The PDK used here is ASAP7 with modified .lib files: the timing, capacitance and power values were changed, while the .lef, .gds and wire RC files are unchanged. All results below are for the modified .lib, and differ from what the original PDK gives.

`src/rtl/hazard_stall_ctrl.sv`:
```
// Pipeline hazard controller: load-use stalls, multi-cycle redirect flushes,
// memory-busy freeze, stall/flush performance counters and a busy watchdog.
module hazard_stall_ctrl #(
    parameter int unsigned FLUSH_CYCLES = 1,
    parameter int unsigned MEM_TIMEOUT  = 64
) (
    input  logic        clk,
    input  logic        rst_n,
    input  logic [4:0]  id_rs,
    input  logic [4:0]  id_rt,
    input  logic        id_uses_rt,
    input  logic        ex_mem_read,
    input  logic [4:0]  ex_rd,
    input  logic        ex_branch_taken,
    input  logic        ex_jump,
    input  logic        mem_busy,
    output logic        pc_write,
    output logic        if_id_write,
    output logic        id_ex_write,
    output logic        id_ex_bubble,
    output logic        if_id_flush,
    output logic [15:0] stall_cycles,
    output logic [15:0] flush_count,
    output logic        mem_timeout
);

    localparam int unsigned FCW  = 4;
    localparam int unsigned BCW  = 8;
    localparam int unsigned CNTW = 16;

    localparam logic [0:0] ST_RUN   = 1'b0;
    localparam logic [0:0] ST_FLUSH = 1'b1;

    logic [0:0]      state_q, state_d;
    logic [FCW-1:0]  flush_cnt_q, flush_cnt_d;
    logic [BCW-1:0]  busy_cnt_q, busy_cnt_d;
    logic [CNTW-1:0] stall_cycles_q, flush_count_q;
    logic            mem_timeout_q;
    logic            flush_evt;
    logic            load_use;
    logic            redirect;

    assign load_use = ex_mem_read && (ex_rd != 5'd0) &&
                      ((ex_rd == id_rs) || (id_uses_rt && (ex_rd == id_rt)));
    assign redirect = ex_branch_taken || ex_jump;

    // Mealy output decode and next-state; mem_busy outranks everything but reset
    always_comb begin
        state_d      = state_q;
        flush_cnt_d  = flush_cnt_q;
        flush_evt    = 1'b0;
        pc_write     = 1'b1;
        if_id_write  = 1'b1;
        id_ex_write  = 1'b1;
        id_ex_bubble = 1'b0;
        if_id_flush  = 1'b0;
        if (!rst_n) begin
            pc_write     = 1'b0;
            if_id_write  = 1'b0;
            id_ex_write  = 1'b0;
            id_ex_bubble = 1'b1;
            if_id_flush  = 1'b1;
        end else if (mem_busy) begin
            pc_write    = 1'b0;
            if_id_write = 1'b0;
            id_ex_write = 1'b0;
        end else if (state_q == ST_FLUSH) begin
            pc_write     = 1'b0;
            id_ex_bubble = 1'b1;
            if_id_flush  = 1'b1;
            if (flush_cnt_q <= FCW'(1)) begin
                state_d     = ST_RUN;
                flush_cnt_d = '0;
            end else begin
                flush_cnt_d = flush_cnt_q - FCW'(1);
            end
        end else if (redirect) begin
            id_ex_bubble = 1'b1;
            if_id_flush  = 1'b1;
            flush_evt    = 1'b1;
            if (FLUSH_CYCLES > 1) begin
                state_d     = ST_FLUSH;
                flush_cnt_d = FCW'(FLUSH_CYCLES - 1);
            end
        end else if (load_use) begin
            pc_write     = 1'b0;
            if_id_write  = 1'b0;
            id_ex_bubble = 1'b1;
        end
    end

    // Watchdog counter saturates at the timeout threshold
    always_comb begin
        busy_cnt_d = '0;
        if (mem_busy) begin
            if (busy_cnt_q < BCW'(MEM_TIMEOUT)) begin
                busy_cnt_d = busy_cnt_q + BCW'(1);
            end else begin
                busy_cnt_d = busy_cnt_q;
            end
        end
    end

    always_ff @(posedge clk) begin
        if (!rst_n) begin
            state_q        <= ST_RUN;
            flush_cnt_q    <= '0;
            busy_cnt_q     <= '0;
            stall_cycles_q <= '0;
            flush_count_q  <= '0;
            mem_timeout_q  <= 1'b0;
        end else begin
            state_q     <= state_d;
            flush_cnt_q <= flush_cnt_d;
            busy_cnt_q  <= busy_cnt_d;
            if (!pc_write && (stall_cycles_q != '1)) begin
                stall_cycles_q <= stall_cycles_q + CNTW'(1);
            end
            if (flush_evt && (flush_count_q != '1)) begin
                flush_count_q <= flush_count_q + CNTW'(1);
            end
            if (busy_cnt_d == BCW'(MEM_TIMEOUT)) begin
                mem_timeout_q <= 1'b1;
            end
        end
    end

    assign stall_cycles = stall_cycles_q;
    assign flush_count  = flush_count_q;
    assign mem_timeout  = mem_timeout_q;

endmodule

```
`config.mk`:
```
export PLATFORM = asap7
export DESIGN_NAME = hazard_stall_ctrl
export DESIGN_NICKNAME = d
export VERILOG_FILES = /design/src/rtl/hazard_stall_ctrl.sv
export SDC_FILE = /design/constraint.sdc
export NUM_CORES = 1
export LEC_CHECK = 0
export BUFFER_PORTS_ARGS = -buffer_cell BUFx3_ASAP7_75t_R
export CORE_ASPECT_RATIO = 0.6
export CORE_UTILIZATION = 36
export CORNER = TC
export CTS_CLUSTER_SIZE = 28
export DETAILED_ROUTE_END_ITERATION = 6
export PLACE_DENSITY = 0.59
export RECOVER_POWER = 25
export SYNTH_ARGS = -nofsm -noshare
export SYNTH_HDL_FRONTEND = slang
export SYNTH_SLANG_ARGS = --single-unit
export TC_NLDM_LIB_FILES = /design/modified/asap7sc7p5t_AO_RVT_TT_nldm_211120.lib /design/modified/asap7sc7p5t_INVBUF_RVT_TT_nldm_220122.lib /design/modified/asap7sc7p5t_OA_RVT_TT_nldm_211120.lib /design/modified/asap7sc7p5t_SIMPLE_RVT_TT_nldm_211120.lib /design/modified/asap7sc7p5t_SEQ_RVT_TT_nldm_220123.lib
```
`constraint.sdc`:
```
# times in ps, capacitances in fF
create_clock -name clk -period 407 [get_ports clk]
set_input_delay 0 -clock clk [delete_from_list [all_inputs] [get_ports clk]]
set_output_delay 0 -clock clk [all_outputs]
set_load 0.5 [all_outputs]
```
`asap7_excerpts/config.mk`:
```
# From asap7/config.mk (excerpt)
# The design's config.mk overrides what is set with ?=.
export DONT_USE_CELLS          = *x1p*_ASAP7* *xp*_ASAP7*
export DONT_USE_CELLS          += SDF* ICG*
export PLACE_DENSITY ?= 0.60
export MIN_ROUTING_LAYER       ?= M2
export MIN_CLK_ROUTING_LAYER   ?= M4
export MAX_ROUTING_LAYER       ?= M7
```
`asap7_excerpts/tech.lef`:
```
# From asap7/lef/asap7_tech_1x_201209.lef (excerpt)
LAYER M1
  TYPE ROUTING ;
  DIRECTION VERTICAL ;
  PITCH 0.036 ;
  WIDTH 0.018 ;
END M1
LAYER M2
  TYPE ROUTING ;
  DIRECTION HORIZONTAL ;
  WIDTH 0.018 ;
  PITCH 0.045 0.036 ;
END M2
LAYER M3
  TYPE ROUTING ;
  DIRECTION VERTICAL ;
  PITCH 0.036 ;
  WIDTH 0.018 ;
END M3
LAYER M4
  TYPE ROUTING ;
  DIRECTION HORIZONTAL ;
  PITCH 0.048 ;
  WIDTH 0.024 ;
END M4
LAYER M5
  TYPE ROUTING ;
  DIRECTION VERTICAL ;
  PITCH 0.048 ;
  WIDTH 0.024 ;
END M5
LAYER M6
  TYPE ROUTING ;
  DIRECTION HORIZONTAL ;
  PITCH 0.064 ;
  WIDTH 0.032 ;
END M6
LAYER M7
  TYPE ROUTING ;
  DIRECTION VERTICAL ;
  PITCH 0.064 ;
  WIDTH 0.032 ;
  TYPE ROUTING ;
  DIRECTION VERTICAL ;
END M7
# From asap7/lef/asap7sc7p5t_28_R_1x_220121a.lef (excerpt)
SITE asap7sc7p5t
  CLASS CORE ;
  SIZE 0.054 BY 0.270 ;
END asap7sc7p5t
```
`asap7_excerpts/setRC.tcl`:
```
# From asap7/setRC.tcl (excerpt)
# kohm/um and fF/um, for estimates until the routed wires are extracted.
set_layer_rc -layer M2 -resistance 4.62311E-02 -capacitance 1.84542E-01
set_layer_rc -layer M3 -resistance 3.63251E-02 -capacitance 1.53955E-01
set_layer_rc -layer M4 -resistance 2.03083E-02 -capacitance 1.89434E-01
set_layer_rc -layer M5 -resistance 1.93005E-02 -capacitance 1.71593E-01
set_layer_rc -layer M6 -resistance 1.18619E-02 -capacitance 1.76146E-01
set_layer_rc -layer M7 -resistance 1.25311E-02 -capacitance 1.47030E-01
set_wire_rc -signal -resistance 3.23151E-02 -capacitance 1.73323E-01
set_wire_rc -clock -resistance 5.13971E-02 -capacitance 1.44549E-01
```
`asap7_excerpts/modified/cells.lib`:
```
/* Modified .lib (not the original ASAP7 values) */
/* An excerpt, not the whole library; the values are the modified ones that the flow read. It holds,
   for a selection of cell families, the type with the most instances after synthesis (run 1). It
   also covers part of the worst setup path after synthesis (run 1). Some of that path's arcs have
   their delay table, with only the index points near the path's slews and loads. Where several
   tables fit an arc's edges, the slowest sets its delay; tables that set no delay on this path are
   left out. The other tables are samples, cut to their first index points. Units and nominal
   conditions, the same in each file, are given once. Everything else is left out. */
/* /design/modified/asap7sc7p5t_AO_RVT_TT_nldm_211120.lib (modified) */
library (asap7sc7p5t_AO_RVT_TT_nldm_211120) {
  delay_model : table_lookup;
  capacitive_load_unit (1,ff);
  leakage_power_unit : "1pW";
  time_unit : "1ps";
  voltage_unit : "1V";
  nom_voltage : 0.7;
  lu_table_template (delay_template_7x7_x1) {
    variable_1 : input_net_transition;
    variable_2 : total_output_net_capacitance;
  }
  cell (AO21x1_ASAP7_75t_R) {
    area : 0.08748;
    leakage_power () {
      value : 103.133;
    }
    pin (Y) {
      direction : output;
      function : "(A1 * A2) + (B)";
      timing () {
        related_pin : "B";
        timing_sense : positive_unate;
        timing_type : combinational;
        when : "(!A1 * A2)";
        cell_fall (delay_template_7x7_x1) {
          index_1 ("5, 10, 20, 40");
          index_2 ("0.72, 1.44");
          values ( \
            "22.0586, 25.2929", \
            "23.3819, 26.6165", \
            "26.0944, 29.3075", \
            "30.6782, 33.9996" \
          );
        }
      }
    }
    pin (A1) {
      direction : input;
      capacitance : 0.539344;
    }
    pin (A2) {
      direction : input;
      capacitance : 0.552919;
    }
    pin (B) {
      direction : input;
      capacitance : 0.553615;
    }
  }
}
/* /design/modified/asap7sc7p5t_INVBUF_RVT_TT_nldm_220122.lib (modified) */
library (asap7sc7p5t_INVBUF_RVT_TT_nldm_211120) {
  lu_table_template (delay_template_7x7_x1) {
    variable_1 : input_net_transition;
    variable_2 : total_output_net_capacitance;
  }
  cell (BUFx2_ASAP7_75t_R) {
    area : 0.0729;
    leakage_power () {
      value : 118.691;
    }
    pin (Y) {
      direction : output;
      function : "A";
    }
    pin (A) {
      direction : input;
      capacitance : 0.625106;
    }
  }
  cell (BUFx6f_ASAP7_75t_R) {
    area : 0.1458;
    pin (Y) {
      direction : output;
      function : "A";
      timing () {
        related_pin : "A";
        timing_sense : positive_unate;
        timing_type : combinational;
        cell_fall (delay_template_7x7_x1) {
          index_1 ("10, 20");
          index_2 ("2.88, 5.76, 11.52");
          values ( \
            "22.2841, 25.1196, 29.8665", \
            "26.7881, 29.5834, 34.3308" \
          );
        }
      }
    }
    pin (A) {
      direction : input;
      capacitance : 1.40736;
    }
  }
  cell (INVx1_ASAP7_75t_R) {
    area : 0.04374;
    leakage_power () {
      value : 28.1373;
    }
    pin (Y) {
      direction : output;
      function : "!A";
      timing () {
        related_pin : "A";
        timing_sense : negative_unate;
        timing_type : combinational;
        cell_rise (delay_template_7x7_x1) {
          index_1 ("5, 10, 20");
          index_2 ("0.72, 1.44, 2.88");
          values ( \
            "6.49272, 9.25077, 14.641", \
            "8.1774, 10.9189, 16.2741", \
            "10.8976, 14.3525, 19.8947" \
          );
        }
      }
    }
    pin (A) {
      direction : input;
      capacitance : 0.613729;
    }
  }
}
/* /design/modified/asap7sc7p5t_OA_RVT_TT_nldm_211120.lib (modified) */
library (asap7sc7p5t_OA_RVT_TT_nldm_211120) {
  lu_table_template (delay_template_7x7_x1) {
    variable_1 : input_net_transition;
    variable_2 : total_output_net_capacitance;
  }
  cell (OA33x2_ASAP7_75t_R) {
    area : 0.1458;
    pin (Y) {
      direction : output;
      function : "(A1 * B1) + (A1 * B2) + (A1 * B3) + (A2 * B1) + (A2 * B2) + (A2 * B3) + (A3 * B1) + (A3 * B2) + (A3 * B3)";
      timing () {
        related_pin : "B2";
        timing_sense : positive_unate;
        timing_type : combinational;
        when : "(A1 * !A2 * !A3 * !B1 * !B3)";
        cell_fall (delay_template_7x7_x1) {
          index_1 ("20, 40, 80");
          index_2 ("1.44, 2.88");
          values ( \
            "45.7206, 51.0573", \
            "51.2805, 56.6802", \
            "61.0062, 66.5051" \
          );
        }
      }
    }
    pin (A1) {
      direction : input;
      capacitance : 0.582801;
    }
    pin (A2) {
      direction : input;
      capacitance : 0.548988;
    }
    pin (A3) {
      direction : input;
      capacitance : 0.621998;
    }
    pin (B1) {
      direction : input;
      capacitance : 0.620214;
    }
    pin (B2) {
      direction : input;
      capacitance : 0.598309;
    }
    pin (B3) {
      direction : input;
      capacitance : 0.661127;
    }
  }
  cell (OAI21x1_ASAP7_75t_R) {
    area : 0.11664;
    leakage_power () {
      value : 116.271;
    }
    pin (Y) {
      direction : output;
      function : "(!A1 * !A2) + (!B)";
    }
    pin (A1) {
      direction : input;
      capacitance : 1.25701;
    }
    pin (A2) {
      direction : input;
      capacitance : 1.07632;
    }
    pin (B) {
      direction : input;
      capacitance : 1.41328;
    }
  }
}
/* /design/modified/asap7sc7p5t_SIMPLE_RVT_TT_nldm_211120.lib (modified) */
library (asap7sc7p5t_SIMPLE_RVT_TT_nldm_211120) {
  lu_table_template (delay_template_7x7_x1) {
    variable_1 : input_net_transition;
    variable_2 : total_output_net_capacitance;
  }
  power_lut_template (power_template_7x7_x1) {
    variable_1 : input_transition_time;
    variable_2 : total_output_net_capacitance;
  }
  cell (AND3x1_ASAP7_75t_R) {
    area : 0.08748;
    leakage_power () {
      value : 62.4712;
    }
    pin (Y) {
      direction : output;
      function : "(A * B * C)";
      internal_power () {
        related_pin : "C";
        rise_power (power_template_7x7_x1) {
          index_1 ("5, 10, 20");
          index_2 ("0.72, 1.44");
          values ( \
            "0.0846118, 0.0883027", \
            "0.0818294, 0.0853512", \
            "0.0777275, 0.0809228" \
          );
        }
      }
    }
    pin (A) {
      direction : input;
      capacitance : 0.807964;
    }
    pin (B) {
      direction : input;
      capacitance : 0.757631;
    }
    pin (C) {
      direction : input;
      capacitance : 0.756637;
    }
  }
  cell (AND3x2_ASAP7_75t_R) {
    area : 0.10206;
    pin (Y) {
      direction : output;
      function : "(A * B * C)";
      timing () {
        related_pin : "B";
        timing_sense : positive_unate;
        timing_type : combinational;
        cell_rise (delay_template_7x7_x1) {
          index_1 ("20, 40");
          index_2 ("1.44, 2.88");
          values ( \
            "26.6736, 30.2546", \
            "30.4172, 34.0148" \
          );
        }
      }
    }
    pin (A) {
      direction : input;
      capacitance : 0.808927;
    }
    pin (B) {
      direction : input;
      capacitance : 0.754603;
    }
    pin (C) {
      direction : input;
      capacitance : 0.800236;
    }
  }
  cell (NAND2x1_ASAP7_75t_R) {
    area : 0.08748;
    leakage_power () {
      value : 81.1996;
    }
    pin (Y) {
      direction : output;
      function : "(!A) + (!B)";
    }
    pin (A) {
      direction : input;
      capacitance : 1.31694;
    }
    pin (B) {
      direction : input;
      capacitance : 1.31714;
    }
  }
  cell (NAND3x2_ASAP7_75t_R) {
    area : 0.2916;
    pin (Y) {
      direction : output;
      function : "(!A) + (!B) + (!C)";
      timing () {
        related_pin : "B";
        timing_sense : negative_unate;
        timing_type : combinational;
        cell_rise (delay_template_7x7_x1) {
          index_1 ("10, 20");
          index_2 ("1.44, 2.88");
          values ( \
            "16.2138, 19.7018", \
            "20.258, 23.8233" \
          );
        }
      }
    }
    pin (A) {
      direction : input;
      capacitance : 3.51631;
    }
    pin (B) {
      direction : input;
      capacitance : 3.43721;
    }
    pin (C) {
      direction : input;
      capacitance : 3.17161;
    }
  }
  cell (NOR2x1_ASAP7_75t_R) {
    area : 0.08748;
    leakage_power () {
      value : 61.5471;
    }
    pin (Y) {
      direction : output;
      function : "(!A * !B)";
      timing () {
        related_pin : "A";
        timing_sense : negative_unate;
        timing_type : combinational;
        cell_rise (delay_template_7x7_x1) {
          index_1 ("5, 10");
          index_2 ("0.72, 1.44, 2.88");
          values ( \
            "14.2441, 18.55, 27.0328", \
            "16.5517, 20.8917, 29.4186" \
          );
        }
      }
    }
    pin (A) {
      direction : input;
      capacitance : 1.12152;
    }
    pin (B) {
      direction : input;
      capacitance : 1.13924;
    }
  }
  cell (OR3x1_ASAP7_75t_R) {
    area : 0.08748;
    leakage_power () {
      value : 91.8714;
    }
    pin (Y) {
      direction : output;
      function : "(A) + (B) + (C)";
    }
    pin (A) {
      direction : input;
      capacitance : 0.573764;
    }
    pin (B) {
      direction : input;
      capacitance : 0.53647;
    }
    pin (C) {
      direction : input;
      capacitance : 0.536748;
    }
  }
  cell (OR5x1_ASAP7_75t_R) {
    area : 0.11664;
    pin (Y) {
      direction : output;
      function : "(A) + (B) + (C) + (D) + (E)";
      timing () {
        related_pin : "E";
        timing_sense : positive_unate;
        timing_type : combinational;
        cell_fall (delay_template_7x7_x1) {
          index_1 ("20, 40");
          index_2 ("1.44, 2.88");
          values ( \
            "44.4704, 50.5855", \
            "47.1956, 53.302" \
          );
        }
      }
    }
    pin (A) {
      direction : input;
      capacitance : 0.501161;
    }
    pin (B) {
      direction : input;
      capacitance : 0.455577;
    }
    pin (C) {
      direction : input;
      capacitance : 0.453966;
    }
    pin (D) {
      direction : input;
      capacitance : 0.454577;
    }
    pin (E) {
      direction : input;
      capacitance : 0.490766;
    }
  }
  cell (XNOR2x2_ASAP7_75t_R) {
    area : 0.16038;
    leakage_power () {
      value : 167.941;
    }
    pin (Y) {
      direction : output;
      function : "(A * B) + (!A * !B)";
      timing () {
        related_pin : "A";
        timing_sense : positive_unate;
        timing_type : combinational;
        when : "B";
        cell_rise (delay_template_7x7_x1) {
          index_1 ("5, 10, 20");
          index_2 ("1.44, 2.88");
          values ( \
            "20.3331, 23.7646", \
            "21.4052, 24.8363", \
            "23.4927, 26.9123" \
          );
        }
      }
      internal_power () {
        related_pin : "B";
        when : "!A";
        rise_power (power_template_7x7_x1) {
          index_1 ("5, 10, 20");
          index_2 ("1.44, 2.88");
          values ( \
            "0.46031, 0.467677", \
            "0.456588, 0.46365", \
            "0.451108, 0.45817" \
          );
        }
      }
    }
    pin (A) {
      direction : input;
      capacitance : 1.34226;
    }
    pin (B) {
      direction : input;
      capacitance : 1.29768;
    }
  }
}
/* /design/modified/asap7sc7p5t_SEQ_RVT_TT_nldm_220123.lib (modified) */
library (asap7sc7p5t_SEQ_RVT_TT_nldm_220123) {
  lu_table_template (delay_template_7x7) {
    variable_1 : input_net_transition;
    variable_2 : total_output_net_capacitance;
  }
  power_lut_template (passive_power_template_7x1) {
    variable_1 : input_transition_time;
  }
  cell (DFFHQNx1_ASAP7_75t_R) {
    area : 0.2916;
    leakage_power () {
      value : 156.221;
    }
    pin (QN) {
      direction : output;
      function : "IQN";
      timing () {
        related_pin : "CLK";
        timing_sense : non_unate;
        timing_type : rising_edge;
        cell_fall (delay_template_7x7) {
          index_1 ("5, 10, 20");
          index_2 ("0.72, 1.44, 2.88");
          values ( \
            "69.0027, 76.9562, 89.5962", \
            "71.6457, 79.5971, 92.2383", \
            "76.6182, 84.5719, 97.2105" \
          );
        }
      }
    }
    pin (CLK) {
      direction : input;
      capacitance : 0.488978;
      internal_power () {
        when : "(!D * !QN)";
        fall_power (passive_power_template_7x1) {
          index_1 ("5, 10");
          values ( \
            "0.860756, 0.855608" \
          );
        }
      }
    }
    pin (D) {
      direction : input;
      capacitance : 0.575587;
    }
    ff (IQN,IQNN) {
      clocked_on : "CLK";
      next_state : "!D";
    }
  }
}
```
# results with the modified .lib
-- The excerpt's cells in the synthesized netlist (run 1)
- instances and area (library cell ; number ; total area (um^2)):
    INVx1 ; 47 ; 2.056
    DFFHQNx1 ; 46 ; 13.414
    AND3x1 ; 28 ; 2.449
    AO21x1 ; 21 ; 1.837
    XNOR2x2 ; 16 ; 2.566
    NAND2x1 ; 16 ; 1.400
    OR3x1 ; 16 ; 1.400
    OAI21x1 ; 9 ; 1.050
    NOR2x1 ; 9 ; 0.787
    BUFx2 ; 8 ; 0.583
    OR5x1 ; 3 ; 0.350
    NAND3x2 ; 2 ; 0.583
    AND3x2 ; 2 ; 0.204
    BUFx6f ; 1 ; 0.146
    OA33x2 ; 1 ; 0.146
    other types (13) ; 64 ; 7.232
    all cells ; 289 ; 36.202

-- Cell delays on the worst setup path before layout (run 1)
OpenSTA, ideal clock, no wires.
- kind: register -> register
- launch clock arrival: 0.0 ps
- arc by arc (library cell ; timing arc ; edges ; slew at the input (ps) ; fanout ; load capacitance (fF) ; cell delay (ps) ; arrival at the output (ps)):
    DFFHQNx1 ; CLK->QN ; rise->fall ; 0.0 ; 3 ; 2.27 ; 81.6 ; 81.6
    OR4x1 ; A->Y ; fall->fall ; 46.7 ; 3 ; 2.45 ; 42.7 ; 124.2
    OR5x1 ; E->Y ; fall->fall ; 22.1 ; 3 ; 2.30 ; 48.4 ; 172.7
    OA33x2 ; B2->Y ; fall->fall ; 23.6 ; 1 ; 0.55 ; 43.4 ; 216.1
    AO21x1 ; B->Y ; fall->fall ; 16.3 ; 1 ; 1.41 ; 28.2 ; 244.2
    BUFx6f ; A->Y ; fall->fall ; 15.6 ; 5 ; 7.94 ; 29.4 ; 273.6
    BUFx12f ; A->Y ; fall->fall ; 17.4 ; 10 ; 14.07 ; 30.1 ; 303.8
    NAND3x2 ; B->Y ; fall->rise ; 17.5 ; 2 ; 1.69 ; 19.9 ; 323.7
    AND3x2 ; B->Y ; rise->rise ; 27.8 ; 1 ; 0.58 ; 26.0 ; 349.6
- arrival time: 349.6 ps
- required time: 377.0 ps
- slack: 27.3 ps

# results with the modified .lib
==> results of run 1 <==
flip-flops by register name, summed over array words and instances (netlist names):
signal	cells
flush_cnt_q	4
state_q	1
stall_cycles	16
flush_count	16
busy_cnt_q	8
mem_timeout	1
logic make-up (layout without fill, tap and decap cells):
kind of cell	count (synthesis)	count (layout)
simple gates	119	119
buf+inv	58	133
compound gates	48	48
flops	46	46
xor+xnor	18	18
cell usage in the layout (no fill, tap or decap), drive strengths merged, types with 3 or more instances in the layout:
cell type and count:
AND3 30, INV 48, AND2 11, OR4 10, OR5 3, OA21 5
AO21 21, OAI21 9, XNOR2 16, AND4 9, NOR2 9, AOI21 7
OR2 7, NAND2 17, BUF 85, NOR3 3, DFFHQN 46, OR3 16
OA211 4
timing repair:
action / in CTS / in global routing
endpoints found under the hold margin: 23 / 0
hold buffers: 11 / 0
resized for setup: 0 / 0
setup endpoints to repair: 0 / 0
how the worst max path moves through the flow:
stage | from | to | slack, ps
final | stall_cycles[9]$_SDFFE_PN0P_ | stall_cycles[8]$_SDFFE_PN0P_ | 16
after global routing | stall_cycles[9]$_SDFFE_PN0P_ | stall_cycles[6]$_SDFFE_PN0P_ | 6
after CTS | stall_cycles[9]$_SDFFE_PN0P_ | stall_cycles[6]$_SDFFE_PN0P_ | 18
after detailed placement | stall_cycles[9]$_SDFFE_PN0P_ | stall_cycles[8]$_SDFFE_PN0P_ | 15
after global placement | stall_cycles[9]$_SDFFE_PN0P_ | stall_cycles[8]$_SDFFE_PN0P_ | 20
after floorplan | stall_cycles[9]$_SDFFE_PN0P_ | stall_cycles[6]$_SDFFE_PN0P_ | 27
metrics by stage:
stage | cells | hold slack (ps) | setup slack, ps | cell area [um2]
after floorplan | 289 | 22.8 | 27.3 | 36.2
after global placement | 402 | 35.8 | 19.5 | 42.6
after detailed placement | 402 | 36.3 | 14.5 | 42.6
after CTS | 420 | 9.33 | 17.9 | 44.1
after global routing | 420 | 9.94 | 5.98 | 43.9
final | 420 | 11.6 | 16.4 | 43.9
power breakdown:
part           leakage, nW  switching (W)  internal [W]
Combinational         25.4      0.0000167     0.0000165
Clock                0.769      0.0000433     0.0000272
Sequential            6.86    0.000000967      0.000202
critical path, delay by kind of cell, from the launching register on:
| kind | cells | cell delay (ps) |
|---|---|---|
| and+or+nand+nor | 4 | 158 |
| DFF | 1 | 100 |
| AOI/OAI and AO/OA | 2 | 73 |
| buffers and inverters | 1 | 44 |
area by class of cell:
cell class	count	share of cell area, %
well taps	56	3.72
multi-input cells	185	44.4
inverters	47	4.68
clock inverters	1	0.166
flip-flops and latches	46	30.6
clock buffers	6	1.56
repair buffers	79	14.9
layer usage:
layer / wire, um / part of all wire [%] / vias up
M6: 0 / 0 / 0
M2: 328 / 47 / 1352
M5: 24 / 3.4 / 0
M3: 270 / 38 / 139
M1: - / - / 1115
M7: 0 / 0 / -
M4: 81 / 12 / 31
==> impl_metrics.toml, run 1 <==
[status]
outcome = "finished, final reports clean"

[timing]
worst_pin_slew_ps = 114
fmax_ghz = 2.56
tns_ps = 0
setup_viol = 0
hold_viol = 0
period_minus_slack_ps = 391
fin_skew_ps = 4.88
grt_setup_unrepaired = "false"
drv_slew = 0
maxSlewHeadroom_pct = 64.5
post-route-period-util_pct = 96.0

[place]
routabilityCongestion = 0.523
io_buffers = 59
dp_hpwl_um = 540

[critical_path]
r2r_start = "stall_cycles[9]$_SDFFE_PN0P_"
r2r_slack_ps = 16
startpoint_type = "flip-flop"
required_ps = 470
arrival_ps = 454
path_class = "reg -> reg"
r2r_end = "stall_cycles[8]$_SDFFE_PN0P_"
max_stage_delay_ps = 100
crit_slowest_cell = "DFFHQNx1"
endpoint_kind = "flip-flop"
crit_path_cell_trace = "OR4x1 -> OR5x1 -> OA33x2 -> AO21x1 -> BUFx6f -> NAND3x2 -> AND3x2"
r2r_cells = 7
crit_fanout = 23

[clocking]
path_clk_slew_ps = 33
cts.sinks = 46
postCtsSetupRepairBufs = 0
cts_buffers = 5
cts_root_buffer = "BUFx4"
htreeDepth = 2
cts_tree = "done"
clock_latency_ps = 75
cts_max_path_buffers = 2

[yosys]
synth_xor_area_share_pct = 7.97
seq_area_frac_synth_pct = 37.1
synth.net_count = 311
synth_area_um2 = 36.2
synthArstFlopShare_pct = 0
yosys.area_share.simple_pct = 31.9
synthAdderAreaFrac_pct = 0
synth_top_area_share_pct = 37.1
synthTopCellsByCount = "INVx1, DFFHQNx1, AND3x1"
synth_comb_area_leader = "simple AND/OR/NAND/NOR gates"
netlist_top_cells_area = "DFFHQNx1, XNOR2x2, AND3x1"
yosysMostFrequentCell = "INVx1"
synth_top_flop_cell = "DFFHQNx1"
syn_inst = 289
syn_avg_cell_area_um2 = 0.125
ys_ff_latch = 46
ys_warn_count = 1
synth_compound_area_share_pct = 13.9
yosysTopAreaCell = "DFFHQNx1"
ys_types = 28

[power]
p_per_area_nw_per_um2 = 6980
irDropWorstVdd_v = 0.00164
power_w = 0.000306
p_leak_nw = 33.0

[floorplan]
die_y_um = 9.77
initial_core_util_pct = 37.1
ioPinCount = 60
rows = 28
die_x_um = 14.9
core_um2 = 97.6
die_area_um2 = 146

[hold_path]
hp-start = "ex_mem_read"
hold_path_class = "in -> reg"
hold_depth = 6
min_to = "stall_cycles[14]$_SDFFE_PN0P_"

[grt]
grtUsagem3_pct = 9.39
grt_use_m4_pct = 3.56
grt_use_total_pct = 6.00
grt_max_degree = 24
grt_pass1_wl_um = 1150
grt-busiest-layer = "M2"
m2_usage_pct = 14.8
grt_pass1_vias = 2468
grt-ovfl-total = 0

[finish]
final_util_pct = 45.0
nets = 386
syn_to_final_growth_pct = 21.3
num_antenna_cells = 0
multi_input_area_um2 = 19.5
layout-drive-gt1-share_pct = 37.9
area.sequential_um2 = 13.4
fillers = 509

[routing]
avgViaCountPerCell = 6.28
num_vias = 2637
firstDrtPassIters = 4
wl_per_cell_um = 1.67
ant_nets = 0
post-route-drc-count = 0
drtIter0Drc = 42
wirelength_um = 703

[job]
cap_viol_max_count = 0
No activity file was read; power rests on OpenSTA's default activity.
==> run 2: changes to the inputs <==
--- a/config.mk
+++ b/config.mk
@@ -5,13 +5,13 @@
 export SDC_FILE = /design/constraint.sdc
 export NUM_CORES = 1
 export LEC_CHECK = 0
-export BUFFER_PORTS_ARGS = -buffer_cell BUFx3_ASAP7_75t_R
 export CORE_ASPECT_RATIO = 0.6
 export CORE_UTILIZATION = 36
 export CORNER = TC
 export CTS_CLUSTER_SIZE = 28
 export DETAILED_ROUTE_END_ITERATION = 6
-export PLACE_DENSITY = 0.59
+export DONT_BUFFER_PORTS = 1
+export PLACE_DENSITY = 0.54
 export RECOVER_POWER = 25
 export SYNTH_ARGS = -nofsm -noshare
 export SYNTH_HDL_FRONTEND = slang
# results with the modified .lib
==> run 2 against run 1 <==
  * The run now ends with hold timing unresolved
  * Combinational power fell by 22%
  * Largest cell class unchanged
  * Global-route usage barely moved
  * Non-clock buffer count down 51
  * Sequential power about the same
  * Final cell count fell by 12%
  * Sequential cell count unchanged
  * Critical path depth did not move
  * Die area unchanged
  * Count of clock-buffer cells in the layout unchanged
  * Total power grew 0.80%
  * Register-to-register slack is essentially flat
==> impl_metrics.toml, run 2 (synthesized netlist as in run 1, its figures left out) <==
[clocking]
htreeDepth = 2
path_clk_slew_ps = 36
cts_tree = "done"
cts_root_buffer = "BUFx4"
clock_latency_ps = 76
postCtsSetupRepairBufs = 0
cts_max_path_buffers = 2
cts_buffers = 5
cts.sinks = 46

[routing]
ant_nets = 0
wl_per_cell_um = 1.89
drtIter0Drc = 57
wirelength_um = 701
num_vias = 2497
post-route-drc-count = 0
avgViaCountPerCell = 6.75
firstDrtPassIters = 2

[timing]
fmax_ghz = 2.55
tns_ps = 0
worst_pin_slew_ps = 238
maxSlewHeadroom_pct = 25.7
setup_ws_ps = 15.0
grt_setup_unrepaired = "false"
setup_viol = 0
fin_skew_ps = 5.40
period_minus_slack_ps = 392
drv_slew = 0
post-route-period-util_pct = 96.3
hold_slack_ps = -0.299
hold_viol = 1

[place]
dp_hpwl_um = 525
dp_slack_ps = 15.8
io_buffers = 0
routabilityCongestion = 0.554

[job]
cap_viol_max_count = 0

[grt]
grt_max_degree = 43
grt_pass1_vias = 2315
grt_use_total_pct = 6.01
grt-ovfl-total = 0
grt_pass1_wl_um = 1120

[hold_path]
hold_path_class = "in -> reg"
hold_depth = 2

[floorplan]
die_y_um = 9.77
core_um2 = 97.6
die_x_um = 14.9
ioPinCount = 60
initial_core_util_pct = 37.1
die_area_um2 = 146
rows = 28

[finish]
layout_common_cells = "INVx1, DFFHQNx1, AND3x1, AO21x1"
syn_to_final_growth_pct = 10.0
final_util_pct = 40.8
num_antenna_cells = 0
fillers = 511
layout-drive-gt1-share_pct = 28.0
final_common_cell = "INVx1"
nets = 335

[power]
irDropWorstVdd_v = 0.00174
p_leak_nw = 27.3
p_per_area_nw_per_um2 = 7750
power_w = 0.000309

[critical_path]
startpoint_type = "flip-flop"
required_ps = 466
arrival_ps = 451
crit_fanout = 5
path_class = "reg -> reg"
endpoint_kind = "flip-flop"
r2r_cells = 7

[status]
failed_checks = "hold timing"
outcome = "complete, but fails checks"
[run 2: cell types whose count changed in the layout (fill, tap and decap cells not counted), sizes merged]
cell  before  now
BUF       85   34
INV       48   49
[run 2: cell type report]
type                       instances  area (um2)  share of cell area, %
sequential                        46        13.4                   33.7
inverter                          47        2.06                   5.16
clock inverter                     2       0.190                  0.476
tap                               56        1.63                   4.10
clock buffer                       6       0.714                   1.79
multi-input combinational        185        19.5                   48.9
timing repair buffer              28        2.35                   5.89
[run 2: final timing paths]
| kind | slack, ps | start | to |
|---|---|---|---|
| worst max-delay path | 15 | stall_cycles[11]$_SDFFE_PN0P_ | stall_cycles[6]$_SDFFE_PN0P_ |
| worst min-delay path | -0.3 | rst_n | stall_cycles[12]$_SDFFE_PN0P_ |
| worst max register to register | 15 | stall_cycles[11]$_SDFFE_PN0P_ | stall_cycles[6]$_SDFFE_PN0P_ |
| worst min register to register | 82 | flush_count[15]$_SDFFE_PN0P_ | flush_count[15]$_SDFFE_PN0P_ |
[run 2: worst max-delay path: stages, from the launching register on]
cell and delay [ps]:
DFFHQNx1 91, OR4x1 45, OR5x1 51, OA33x2 45, AO21x1 49, BUFx6f 43, NAND3x2 21, AND3x2 26
[run 2: metrics by stage]
stage               std cells  instance area (um2)
floorplan                 289                 36.2
global placement          347                 37.8
detailed placement        347                 37.8
CTS                       370                 39.8
global route              370                 39.8
finish                    370                 39.8
[run 2: power by group]
group          internal, W  leakage, nW  total [W]  switching, W
registers         0.000201         6.86   0.000202   0.000000932
logic            0.0000122         19.6  0.0000260     0.0000138
clock network    0.0000313        0.913  0.0000804     0.0000491
total             0.000245         27.3   0.000309     0.0000639
[run 2: per-layer routing]
metal / vias up / wire (um) / track usage [%]
M7: - / 0 / 0
M6: 0 / 0 / 0
M5: 0 / 22 / 1.51
M4: 30 / 82 / 3.91
M3: 134 / 269 / 9.56
M2: 1319 / 326 / 14.8
M1: 1014 / - / -
[run 2: repair_timing]
item | 4_1_cts | 5_1_grt
hold endpoints to repair | 46 | 0
hold buffers | 15 | 0
setup endpoints to repair | 0 | 1
gates resized for setup | 0 | 1
==> run 3: changes to the inputs <==
--- a/config.mk
+++ b/config.mk
@@ -11,6 +11,7 @@
 export CTS_CLUSTER_SIZE = 28
 export DETAILED_ROUTE_END_ITERATION = 6
 export DONT_BUFFER_PORTS = 1
+export GPL_TIMING_DRIVEN = 0
 export PLACE_DENSITY = 0.54
 export RECOVER_POWER = 25
 export SYNTH_ARGS = -nofsm -noshare
# results with the modified .lib
==> run 3 against run 2 <==
  * The flow now finishes without violations
  * Clock skew up 0.98 ps
  * Fmax fell by 2.0%
  * Final cell count increased by 0.81%
  * Count of clock-buffer cells in the layout stayed put
  * Via count rose by 4.6%
  * Largest cell class unchanged
  * Largest power group unchanged
==> impl_metrics.toml, run 3 (synthesized netlist as in run 1, its figures left out) <==
[status]
outcome = "finished, final reports clean"

[power]
p_per_area_nw_per_um2 = 7750
p_leak_nw = 27.6
irDropWorstVdd_v = 0.00172

[routing]
ant_nets = 0
num_vias = 2613
drtIter0Drc = 66
avgViaCountPerCell = 7.01
wirelength_um = 745
post-route-drc-count = 0
wl_per_cell_um = 2.00
firstDrtPassIters = 3

[place]
io_buffers = 0
routabilityCongestion = 0.555
dp.cells = 345
dp_hpwl_um = 562

[finish]
layout-drive-gt1-share_pct = 29.0
layout_common_cells = "INVx1, DFFHQNx1, AND3x1, BUFx2, AO21x1"
syn_to_final_growth_pct = 11.3
num_antenna_cells = 0
nets = 338
finalNonFillerCells = 373
final_common_cell = "INVx1"

[timing]
fin_skew_ps = 6.38
tns_ps = 0
setup_viol = 0
period_minus_slack_ps = 400
worst_pin_slew_ps = 92.8
maxSlewHeadroom_pct = 71.0
drv_slew = 0
post-route-period-util_pct = 98.3
fmax_ghz = 2.50
grt_setup_unrepaired = "false"
hold_viol = 0

[floorplan]
die_area_um2 = 146
die_y_um = 9.77
initial_core_util_pct = 37.1
ioPinCount = 60
core_um2 = 97.6
die_x_um = 14.9
rows = 28

[grt]
grt_pass1_vias = 2389
grt_use_total_pct = 6.38
grt_max_degree = 16
grt-ovfl-total = 0
grt_pass1_wl_um = 1180

[clocking]
cts_root_buffer = "BUFx4"
path_clk_slew_ps = 37
cts_max_path_buffers = 2
cts_buffers = 5
cts_tree = "done"
clock_latency_ps = 78
htreeDepth = 2
cts.sinks = 46

[critical_path]
endpoint_kind = "flip-flop"
crit_fanout = 10
required_ps = 467
path_class = "reg -> reg"
startpoint_type = "flip-flop"
arrival_ps = 461

[hold_path]
hold_path_class = "in -> reg"

[job]
cap_viol_max_count = 0
==> run 3: cell count changes in the layout (fill, tap and decap cells not counted), sizes merged <==
| cell | delta |
|---|---|
| BUF | +3 |
==> run 3: cell type report <==
| type | instances | area (um2) |
|---|---|---|
| plain buffers | 11 | 1.25 |
| clock buffers | 6 | 0.714 |
| clock inverters | 2 | 0.190 |
| fillers | 501 | 57.3 |
| inverters | 47 | 2.06 |
| multi-input cells | 185 | 19.5 |
| flip-flops and latches | 46 | 13.4 |
| well taps | 56 | 1.63 |
| repair buffers | 20 | 1.53 |
==> run 3: timing repair <==
action | 4_1_cts | 5_1_grt
hold endpoints to repair | 43 | 0
setup buffers | 0 | 5
gates resized for setup | 0 | 1
hold buffers | 15 | 0
setup endpoints to repair | 0 | 7
==> run 3: path summary, 6_finish.rpt <==
kind | startpoint | endpoint | slack, ps | depth (start not counted)
worst max-delay path | stall_cycles[9]$_SDFFE_PN0P_ | stall_cycles[6]$_SDFFE_PN0P_ | 7 | 8
worst min-delay path | mem_busy | stall_cycles[0]$_SDFFE_PN0P_ | 4 | 5
worst max register to register | stall_cycles[9]$_SDFFE_PN0P_ | stall_cycles[6]$_SDFFE_PN0P_ | 7 | 8
worst min register to register | flush_count[15]$_SDFFE_PN0P_ | flush_count[15]$_SDFFE_PN0P_ | 83 | 1
==> run 3: per-layer routing <==
layer  global-route usage (%)  wire length, um  share of wire (%)
M2                       16.0              336                 45
M3                       10.2              290                 39
M4                       3.72               93                 12
M5                       1.65               25                3.4
M6                          0                0                  0
M7                          0                0                  0
==> run 3: where the power goes <==
part / switching [W] / internal, W
Sequential: 0.00000152 / 0.000201
Clock: 0.0000499 / 0.0000313
Combinational: 0.0000144 / 0.0000137
==> run 3: critical path, stage by stage (launching register included) <==
cell and delay, ps:
DFFHQNx1 95, OR4x1 45, OR5x1 51, OA33x2 45, AO21x1 29, BUFx6f 29
BUFx12f 32, NAND3x2 23, AND3x2 27
==> run 3: through the flow <==
step           power (W)  util (%)  hold WS, ps  cell area (um2)  worst slack (ps)
2_1_floorplan   0.000234         -         22.8             36.2              27.3
3_3_place_gp    0.000237      38.8         29.5             37.8              6.36
3_5_place_dp    0.000237      38.8         29.4             37.8              5.22
4_1_cts         0.000313      40.8         1.13             39.8              2.05
5_1_grt         0.000320      41.3       0.0781             40.3             0.626
6_report        0.000312      41.3         4.08             40.3              6.92
